## src/rtl/bike_pkg.sv

```systemverilog
// Shared types and constants for the speed-client divider.
package bike_pkg;

    typedef enum logic [1:0] {
        IDLE = 2'd0,
        CALC = 2'd1,
        DONE = 2'd2
    } state_t;

    localparam logic CLIENT_CUR = 1'b0;
    localparam logic CLIENT_AVG = 1'b1;

    localparam int unsigned DIV_WIDTH = 16;

endpackage

```

## src/rtl/rr_arbiter2.sv

```systemverilog
// Two-way round-robin arbiter; the last-grant pointer favours client 0 out of reset.
module rr_arbiter2
    import bike_pkg::*;
(
    input  logic clk,
    input  logic rst,
    input  logic req0,
    input  logic req1,
    input  logic en,
    output logic grant_c,
    output logic grant_valid_c
);

    logic last;

    // On a tie, grant whichever client was not served last.
    always_comb begin
        grant_c       = CLIENT_CUR;
        grant_valid_c = en & (req0 | req1);
        if (req0 && req1) begin
            grant_c = ~last;
        end else if (req1) begin
            grant_c = CLIENT_AVG;
        end
    end

    always_ff @(posedge clk) begin
        if (!rst) begin
            last <= CLIENT_AVG;
        end else if (grant_valid_c) begin
            last <= grant_c;
        end
    end

endmodule

```

## src/rtl/shared_divider.sv

```systemverilog
// Radix-2 restoring unsigned divider shared by the current- and average-speed clients.
module shared_divider
    import bike_pkg::*;
#(
    parameter int unsigned WIDTH = DIV_WIDTH,
    parameter int unsigned CNT_W = 5
) (
    input  logic             clk,
    input  logic             rst,
    input  logic             req0,
    input  logic [WIDTH-1:0] dividend0,
    input  logic [WIDTH-1:0] divisor0,
    input  logic             req1,
    input  logic [WIDTH-1:0] dividend1,
    input  logic [WIDTH-1:0] divisor1,
    output logic             busy,
    output logic             ready,
    output logic [WIDTH-1:0] quotient,
    output logic [WIDTH-1:0] remainder,
    output logic             div_by_zero,
    output logic             select
);

    state_t state;
    state_t state_next;

    logic             grant_c;
    logic             grant_valid_c;
    logic             arb_en_c;
    logic             accept_c;
    logic             iterate_c;
    logic             finish_c;
    logic             last_iter_c;

    logic [WIDTH-1:0] dvd_in_c;
    logic [WIDTH-1:0] dvs_in_c;
    logic [WIDTH:0]   shifted_c;
    logic             fits_c;
    logic [WIDTH-1:0] diff_c;

    logic [WIDTH-1:0] rem_work;
    logic [WIDTH-1:0] quo_work;
    logic [WIDTH-1:0] dvs_work;
    logic [CNT_W-1:0] cnt;

    rr_arbiter2 u_arb (
        .clk           (clk),
        .rst           (rst),
        .req0          (req0),
        .req1          (req1),
        .en            (arb_en_c),
        .grant_c       (grant_c),
        .grant_valid_c (grant_valid_c)
    );

    assign dvd_in_c    = (grant_c == CLIENT_AVG) ? dividend1 : dividend0;
    assign dvs_in_c    = (grant_c == CLIENT_AVG) ? divisor1  : divisor0;
    assign last_iter_c = (cnt == CNT_W'(WIDTH - 1));

    // One restoring step: the partial remainder always stays below the divisor, so
    // the difference fits in WIDTH bits whenever the trial subtraction succeeds.
    assign shifted_c = {rem_work, quo_work[WIDTH-1]};
    assign fits_c    = (shifted_c >= {1'b0, dvs_work});
    assign diff_c    = shifted_c[WIDTH-1:0] - dvs_work;

    always_ff @(posedge clk) begin
        if (!rst) begin
            state <= IDLE;
        end else begin
            state <= state_next;
        end
    end

    always_comb begin
        state_next = state;
        case (state)
            IDLE:    if (grant_valid_c) state_next = CALC;
            CALC:    if (last_iter_c) state_next = DONE;
            DONE:    state_next = IDLE;
            default: state_next = IDLE;
        endcase
    end

    always_comb begin
        arb_en_c  = 1'b0;
        accept_c  = 1'b0;
        iterate_c = 1'b0;
        finish_c  = 1'b0;
        case (state)
            IDLE: begin
                arb_en_c = 1'b1;
                accept_c = grant_valid_c;
            end
            CALC:    iterate_c = 1'b1;
            DONE:    finish_c  = 1'b1;
            default: ;
        endcase
    end

    // Datapath and registered outputs.
    always_ff @(posedge clk) begin
        if (!rst) begin
            busy        <= 1'b0;
            ready       <= 1'b0;
            quotient    <= '0;
            remainder   <= '0;
            div_by_zero <= 1'b0;
            select      <= CLIENT_CUR;
            rem_work    <= '0;
            quo_work    <= '0;
            dvs_work    <= '0;
            cnt         <= '0;
        end else begin
            ready <= 1'b0;
            if (accept_c) begin
                select      <= grant_c;
                busy        <= 1'b1;
                cnt         <= '0;
                div_by_zero <= (dvs_in_c == '0);
                quo_work    <= dvd_in_c;
                dvs_work    <= dvs_in_c;
                rem_work    <= '0;
            end
            if (iterate_c) begin
                cnt      <= cnt + CNT_W'(1);
                rem_work <= fits_c ? diff_c : shifted_c[WIDTH-1:0];
                quo_work <= {quo_work[WIDTH-2:0], fits_c};
            end
            if (finish_c) begin
                quotient  <= quo_work;
                remainder <= rem_work;
                ready     <= 1'b1;
                busy      <= 1'b0;
            end
        end
    end

endmodule
```

## config.mk

```make
export PLATFORM = asap7
export DESIGN_NAME = shared_divider
export DESIGN_NICKNAME = d
export VERILOG_FILES = /design/src/rtl/bike_pkg.sv /design/src/rtl/rr_arbiter2.sv /design/src/rtl/shared_divider.sv
export SDC_FILE = /design/constraint.sdc
export NUM_CORES = 1
export LEC_CHECK = 0
export BUFFER_PORTS_ARGS = -buffer_cell BUFx2_ASAP7_75t_R
export CORE_UTILIZATION = 46
export CORNER = TC
export CTS_BUF_LIST = BUFx8_ASAP7_75t_R
export CTS_CLUSTER_DIAMETER = 50
export DETAILED_ROUTE_END_ITERATION = 6
export GPL_ROUTABILITY_DRIVEN = 1
export GPL_TIMING_DRIVEN = 0
export HOLD_SLACK_MARGIN = 2.0
export PLACE_DENSITY_LB_ADDON = 0.08
export SLEW_MARGIN = 20
export SYNTH_ARGS = -nofsm -noshare
export SYNTH_HDL_FRONTEND = slang
export SYNTH_SLANG_ARGS = --single-unit
```

## constraint.sdc

```tcl
# times in ps, capacitances in fF
create_clock -name clk -period 450 [get_ports clk]
set_clock_uncertainty 15 [all_clocks]
set_input_delay 22.5 -clock clk [delete_from_list [all_inputs] [get_ports clk]]
set_output_delay 22.5 -clock clk [all_outputs]
set_load 0.5 [all_outputs]
```

Yosys cells after proc, flatten, opt, wreduce, memory -nomap -nowiden:

Index checks and enable logic that the tools add are counted.

* register bits: 92
* bits of input ports: 68
* logic and storage cells: 49

* $add $sub $neg: 2
* $lt $le $gt $ge: 1
* equal/unequal tests: 5
* multiplexer cells: 19
* bitwise operators: 4
* reduce and logical (&&, ||, !) cells: 6

Operator list (count)
* $mux 16: 7
* $ge 17x16->1: 1
* $logic_not 16->1: 1
* $sub 16x16->16: 1
* $mux 5: 2
* $mux 1: 7
* $add 5x1->5 const B: 1
* $eq 5x4->1 const B: 1
* $mux 2: 2
* $ne 2x2->1 const B: 2
* $pmux 2 s2: 1
* $eq 2x1->1 const B: 1
* $eq 2x2->1 const B: 1
* $logic_not 2->1: 1
* $not 1->1: 2
* $reduce_and 2->1: 1
* $reduce_bool 2->1: 1
* $reduce_or 2->1: 1
* $and 1x1->1: 1
* $logic_and 1x1->1: 1
* $or 1x1->1: 1

Depth between registers and ports, before layout:

Gate-level depths: netlist of the first run.

* depth after elaboration: 6
* mapped depth: 10
* gate-level depth less buffers: 10

Modules after synthesis:

Synthesis of the first run repeated with hierarchy kept, for this count alone.

* cell total of the unflattened synthesis: 617
* area, all modules: 77.813 µm²

By module, submodules not included
* shared_divider: instances 1, cells an instance 609, area an instance 76.895 µm²
* rr_arbiter2: instances 1, cells an instance 8, area an instance 0.919 µm²

Worst setup path before layout of the first run:

OpenSTA, ideal clock, no wires.

* kind: reg2reg
* from: register dvs_work[0]
* to: register rem_work[14]
* arrival: 332.3 ps
* slack: 81.3 ps
* cell stages (with the launch flop): 11
* clock period less this slack: 368.7 ps
* path through: DFFHQNx1 INVx1 AND2x2 FAx1 MAJx2 OA211x2 OR2x2 AO221x1 AND2x2 OR5x1 NAND3x1

* cells in the longest elaborated chain, start to end: 3

Ends and longest elaborated chain
* start, declared: RTL line shared_divider.sv:43 `logic [WIDTH-1:0] dvs_work;`
* start signal, assigned: RTL line shared_divider.sv:121 `dvs_work <= dvs_in_c;`
* $sub 16x16->16 / $ge 17x16->1 (equally long branches): RTL line shared_divider.sv:64, shared_divider.sv:63
* $mux 16 (*): RTL line shared_divider.sv:126 `rem_work <= fits_c ? diff_c : shifted_c[WIDTH-1:0];`
* $mux 16 (*): RTL line shared_divider.sv:124 `if (iterate_c) begin`
* end signal, assigned: RTL line shared_divider.sv:126
* end, declared: RTL line shared_divider.sv:41 `logic [WIDTH-1:0] rem_work;`

Mark *: on every way between the ends. The rest lies on a longest branch, timed or not.
A chain may end at the register's enable or synchronous reset.

Worst setup path in the final report of the first run:

* from: register quo_work[15]
* to: register rem_work[14]

* cells in the longest elaborated chain, start to end: 3

Ends and longest elaborated chain
* start, declared: RTL line shared_divider.sv:42 `logic [WIDTH-1:0] quo_work;`
* start signal, assigned: RTL line shared_divider.sv:120 `quo_work <= dvd_in_c;`
* start signal, assigned: RTL line shared_divider.sv:127 `quo_work <= {quo_work[WIDTH-2:0], fits_c};`
* $sub 16x16->16 / $ge 17x16->1 (equally long branches): RTL line shared_divider.sv:64, shared_divider.sv:63
* $mux 16 (*): RTL line shared_divider.sv:126
* $mux 16 (*): RTL line shared_divider.sv:124

Marked as above.

==> results of run 1 <==
==> synth_stat cells (all sizes together) <==
| library cell | n |
|---|---|
| DFFHQN | 92 |
| INV | 91 |
| AO21 | 68 |
| AND2 | 63 |
| BUF | 40 |
| OAI22 | 32 |
| XNOR2 | 29 |
| NAND2 | 26 |
| OA211 | 23 |
| AO222 | 16 |
| AO32 | 16 |
| OA21 | 16 |
| OR3 | 12 |
| AND3 | 8 |
| MAJ | 8 |
| AO22 | 6 |
| OAI21 | 6 |
| OR2 | 6 |
| OR4 | 5 |
| AOI21 | 4 |
| NOR2 | 4 |
| OR5 | 4 |
| AND4 | 3 |
| AO221 | 3 |
| AO31 | 3 |
| NAND3 | 3 |
| AO211 | 2 |
| AOI211 | 2 |
| AOI22 | 2 |
| OA33 | 2 |
| XOR2 | 2 |
| AND5 | 1 |
| AOI221 | 1 |
| FA | 1 |
| NOR3 | 1 |
==> through the flow <==
| step | area, sq um | power, uW | setup WS [ps] | instances |
|---|---|---|---|---|
| after floorplan | 76.9 | 430 | 81.3 | 601 |
| after global placement | 87.1 | 458 | 64.0 | 797 |
| after detailed placement | 87.1 | 459 | 60.3 | 797 |
| after CTS | 90.7 | 641 | 61.6 | 827 |
| after global routing | 90.7 | 657 | 48.0 | 827 |
| final | 90.7 | 639 | 61.4 | 827 |
==> layer usage <==
metal	track usage	up-vias	wire length (microns)
M6	0	0	0
M4	0.0307	69	144
M5	0.0267	0	56
M7	0	-	0
M2	0.225	3178	735
M3	0.177	307	790
M1	-	2356	-
==> power groups by stage <==
stage | Sequential, uW | Combinational [uW] | Clock, uW
floorplan | 277 | 153 | 0
global placement | 278 | 179 | 0
detailed placement | 279 | 181 | 0
CTS | 269 | 183 | 189
global route | 270 | 192 | 196
finish | 269 | 184 | 186
==> final timing paths <==
kind	to	cells past startpoint	slack [ps]
hold reg to reg	quotient[7]	1	34
setup reg to reg	rem_work[14]	9	61
setup / recovery	rem_work[14]	9	61
hold / removal	dvs_work[13]	3	5
==> cells by family after synthesis <==
family          share of synthesized area
buf+inv                            0.0912
fa+ha+maj                          0.0163
compound gates                      0.316
xor+xnor                           0.0647
simple gates                        0.163
flops                               0.349
==> flip-flops by register name (all words and copies together) (netlist names), 2 cells and up <==
signal / count
remainder: 16
quo_work: 16
rem_work: 16
cnt: 5
quotient: 16
state: 2
dvs_work: 16
==> timing repair <==
item                                    in CTS  in global routing
resized for setup                            0                  0
hold buffers                                14                  0
endpoints found under the hold margin       14                  0
endpoints found under the setup margin       0                  0
==> final cells by class <==
cell class / count / share of cell area
Inverter: 91 / 0.0439
Tap cell: 94 / 0.0302
Multi-Input combinational cell: 378 / 0.474
Buffer: 40 / 0.0334
Sequential cell: 92 / 0.296
Timing Repair Buffer: 116 / 0.0932
Clock inverter: 7 / 0.0119
Clock buffer: 9 / 0.0174
==> critical path, stage by stage, from the launching register on <==
cell,delay [ps]
DFFHQNx1,75
AND2x2,30
FAx1,25
MAJx2,38
OA211x2,36
OR2x2,25
AO221x1,38
AND2x2,26
OR5x1,50
NAND3x1,15
==> metrics, run 1 <==
dpl hpwl=1380 microns; class of the worst hold path=primary input to flop; most frequent cells in the layout=BUFx2, DFFHQNx1, INVx1; DRC=0; Synth top area share=0.349; Hold Startpoint=divisor0[13]; global-route wire length before repair=2730 microns; Yosys top cell by area=DFFHQNx1; leakage power=0.0823 uW; CP max FO=5; Clk pwr share=0.291; CP Data Required Time=478 ps; ANT cells=0; most common cell after layout, fill and taps aside=BUFx2; number of global-route vias before repair=5588; Slew headroom=0.759; P_sw=202 uW; Die Y=14.9 microns; Worst setup EP type=flop; Area contributors post-synth=DFFHQNx1, AO21x1, AND2x2, OAI22x1, XNOR2x2; Synth Instances=601; period utilization=0.864; Final Hold Slack=5.34 ps; worst-margin pin slew=77.3 ps; max-slew violations=0; Final Hold Viols=0; Starting Density=0.471; Period minus WS final=389 ps; Internal=437 uW; total number of H-tree levels=3; post-synth cell types=39; # IOs=104; largest net degree at the start of global routing=20; core area=163 sq um; FMAX=2570 MHz; Yosys warning count=1; global placer's final weighted congestion=0.578; Routed Antenna Nets=0; post-DR vias/cell=7.15; share of post-route cells with drive strength above 1=0.468; Area growth syn-to-layout=18.0%; Comb power frac=0.288; max_cap viols=0; Mapped Area=76.9 sq um; total grt overflow=0; VDD IR max=0.00210 V; synthesized area per cell=0.128 sq um; Critical Setup Path Class=flop to flop; final-report setup violation count=0; total CTS buffers=9; CTS clk-pin slew, worst paths=22 ps; WP data arrival=416 ps; reg2reg start=quo_work[15]; Switching Fraction=0.316; Core Rows=47; PortBufs=102; register area=26.8 sq um; PwrDens=7040 mW/mm^2; root buffer cell=BUFx8; crit path launch=quo_work[15]; latest clock arrival within the worst-skew pair=57 ps; Max Root-Sink Buffers=2; Multi-input gate area=43.0 sq um; Final nets=797; sequential area share after synthesis=0.349; 1st-pass router iterations=4; Synth Register Bits=92; startpoint types=flop; clock sinks=92; RSZ-0062 raised after global routing=false; Iteration-0 DRC Markers=143; Post-Route Utilization=0.556; Die ar.=223 sq um; drt wl/cell=2.09 microns; Filler Cell Count=874; Flop pwr share=0.421; Synth Net Count=670; status=finished clean; GRT Total Usage=0.0942; die width=14.9 microns; CTS tree=done; Final TNS setup=0 ps; Setup Buffers After CTS=0; vias=5910; final wirelength=1730 microns
No activity file was read; power rests on OpenSTA's default activity.
==> run 2: changes to the inputs <==
Settings changed: GPL_TIMING_DRIVEN 0 to 1.
==> run 2 against run 1 <==
Net effect:
- worst hold slack got worse by 2.6 ps
- final area shrank 2.4%
- final cell count down 3.7%
- highest routed layer unchanged
- sequential power barely moved
- clock power is 4% lower
- critical endpoint is now quo_work[0]
- die area unchanged
- non-clock buffer count is 31 lower
- fmax up 0.96%
- via count shrank 2.2%
==> metrics, run 2 (synthesized netlist as in run 1, its figures left out) <==
status=finished clean (unchanged); leakage power=0.0793 uW (was 0.0823 uW); Area growth syn-to-layout=15.2% (was 18.0%); DRC=0 (unchanged); max-slew violations=0 (unchanged); drt wl/cell=2.10 microns (was 2.09 microns); Die ar.=223 sq um (unchanged); total number of H-tree levels=3 (unchanged); Iteration-0 DRC Markers=143 (unchanged); grt M3 use=0.171 (was 0.177); die width=14.9 microns (unchanged); CP peak stage delay=84 ps (was 75 ps); cell family with most CP delay=simple AND/OR/NAND/NOR gates (unchanged); number of global-route vias before repair=5383 (was 5588); clock sinks=92 (unchanged); Worst setup EP type=flop (unchanged); Routed Antenna Nets=0 (unchanged); Period minus WS final=385 ps (was 389 ps); worst-margin pin slew=157 ps (was 77.3 ps); most frequent cells in the layout=BUFx2, INVx1, DFFHQNx1 (was BUFx2, DFFHQNx1, INVx1); dpl hpwl=1260 microns (was 1380 microns); Tot Pwr=624 uW (was 639 uW); CP Data Required Time=489 ps (was 478 ps); register area=26.8 sq um (unchanged); Multi-input gate area=43.0 sq um (unchanged); CTS clk-pin slew, worst paths=19 ps (was 22 ps); M4 global-route usage=0.0337 (was 0.0307); crit path cell chain=XNOR2x2 -> AND2x2 -> AO32x1 -> NAND2x1 -> AND3x1 -> NAND2x1 -> AO222x2 -> AND2x2 (was AND2x2 -> FAx1 -> MAJx2 -> OA211x2 -> OR2x2 -> AO221x1 -> AND2x2 -> OR5x1 -> NAND3x1); PwrDens=7050 mW/mm^2 (was 7040 mW/mm^2); Slew headroom=0.508 (was 0.759); post-DR vias/cell=7.26 (was 7.15); Starting Density=0.471 (unchanged); GR Util M2=0.208 (was 0.225); RSZ-0062 raised after global routing=false (unchanged); GR peak layer=M2 (unchanged); Final WS setup=65.1 ps (was 61.4 ps); FMAX=2600 MHz (was 2570 MHz); Filler Cell Count=844 (was 874); Setup Buffers After CTS=0 (unchanged); class of the worst hold path=primary input to flop (unchanged); global-route wire length before repair=2630 microns (was 2730 microns); Final nets=766 (was 797); Core Rows=47 (unchanged); Buf/Inv on CP=0 (unchanged); total CTS buffers=9 (unchanged); # IOs=104 (unchanged); core area=163 sq um (unchanged); CTS tree=done (unchanged); startpoint types=flop (unchanged); final wirelength=1680 microns (was 1730 microns); root buffer cell=BUFx8 (unchanged); Final Hold Viols=0 (unchanged); Final TNS setup=0 ps (unchanged); Max Root-Sink Buffers=2 (unchanged); period utilization=0.855 (was 0.864); GRT Total Usage=0.0907 (was 0.0942); Crit-path slowest cell=DFFHQNx1 (unchanged); WP data arrival=424 ps (was 416 ps); CP max FO=9 (was 5); Die Y=14.9 microns (unchanged); vias=5778 (was 5910); latest clock arrival within the worst-skew pair=57 ps (about the same); share of post-route cells with drive strength above 1=0.443 (was 0.468); 1st-pass router iterations=4 (unchanged); VDD IR max=0.00193 V (was 0.00210 V); total grt overflow=0 (unchanged); final-report setup violation count=0 (unchanged); PortBufs=103 (was 102); largest net degree at the start of global routing=44 (was 20); dpl ws=66.6 ps (was 60.3 ps); global placer's final weighted congestion=0.552 (was 0.578); Critical Setup Path Class=flop to flop (unchanged); Finished Layout Cells=796 (was 827); ANT cells=0 (unchanged); max_cap viols=0 (unchanged); most common cell after layout, fill and taps aside=BUFx2 (unchanged); Cells after DPL=767 (was 797)
[run 2: routing by layer]
metal,vias to the layer above,routed length [microns]
M7,-,0
M6,0,0
M5,0,66
M4,68,140
M3,313,767
M2,3103,700
M1,2294,-
[run 2: path summary, 6_finish.rpt]
kind | start | end | slack [ps] | cells past startpoint
worst max-delay path | dvs_work[12] | quo_work[0] | 65 | 8
worst min-delay path | divisor0[6] | div_by_zero | 3 | 4
worst max register to register | dvs_work[12] | quo_work[0] | 65 | 8
worst min register to register | quo_work[11] | quotient[11] | 35 | 1
[run 2: worst min-delay path: cells and delay by family]
family / cells / cell delay [ps]
AND/OR/NAND/NOR: 1 / 23
buffers and inverters: 1 / 13
AO/OA/AOI/OAI: 2 / 29
[run 2: area by class of cell]
class / instances / area share
Timing Repair Buffer: 125 / 0.104
Clock inverter: 6 / 0.0112
Tap cell: 94 / 0.0309
Multi-Input combinational cell: 378 / 0.486
Inverter: 91 / 0.0449
Clock buffer: 10 / 0.0198
Sequential cell: 92 / 0.303
[run 2: timing repair]
| item | in CTS | in global routing |
|---|---|---|
| gates resized for setup | 0 | 0 |
| endpoints found under the setup margin | 0 | 0 |
| endpoints found under the hold margin | 12 | 1 |
| hold buffers | 12 | 1 |
[run 2: power by group]
group / leakage [uW] / internal (uW) / switching, uW
registers: 0.0204 / 258 / 14.2
logic: 0.0558 / 93.6 / 80.4
clock network: 0.00306 / 83.4 / 94.7
total: 0.0793 / 435 / 189
[run 2: through the flow]
step	utilization	cell area, sq um	hold WS (ps)
CTS	0.543	88.5	3.09
global route	0.543	88.6	2.09
finish	0.543	88.6	2.75
detailed placement	0.520	84.9	37.5
floorplan	-	76.9	35.9
global placement	0.520	84.9	36.9
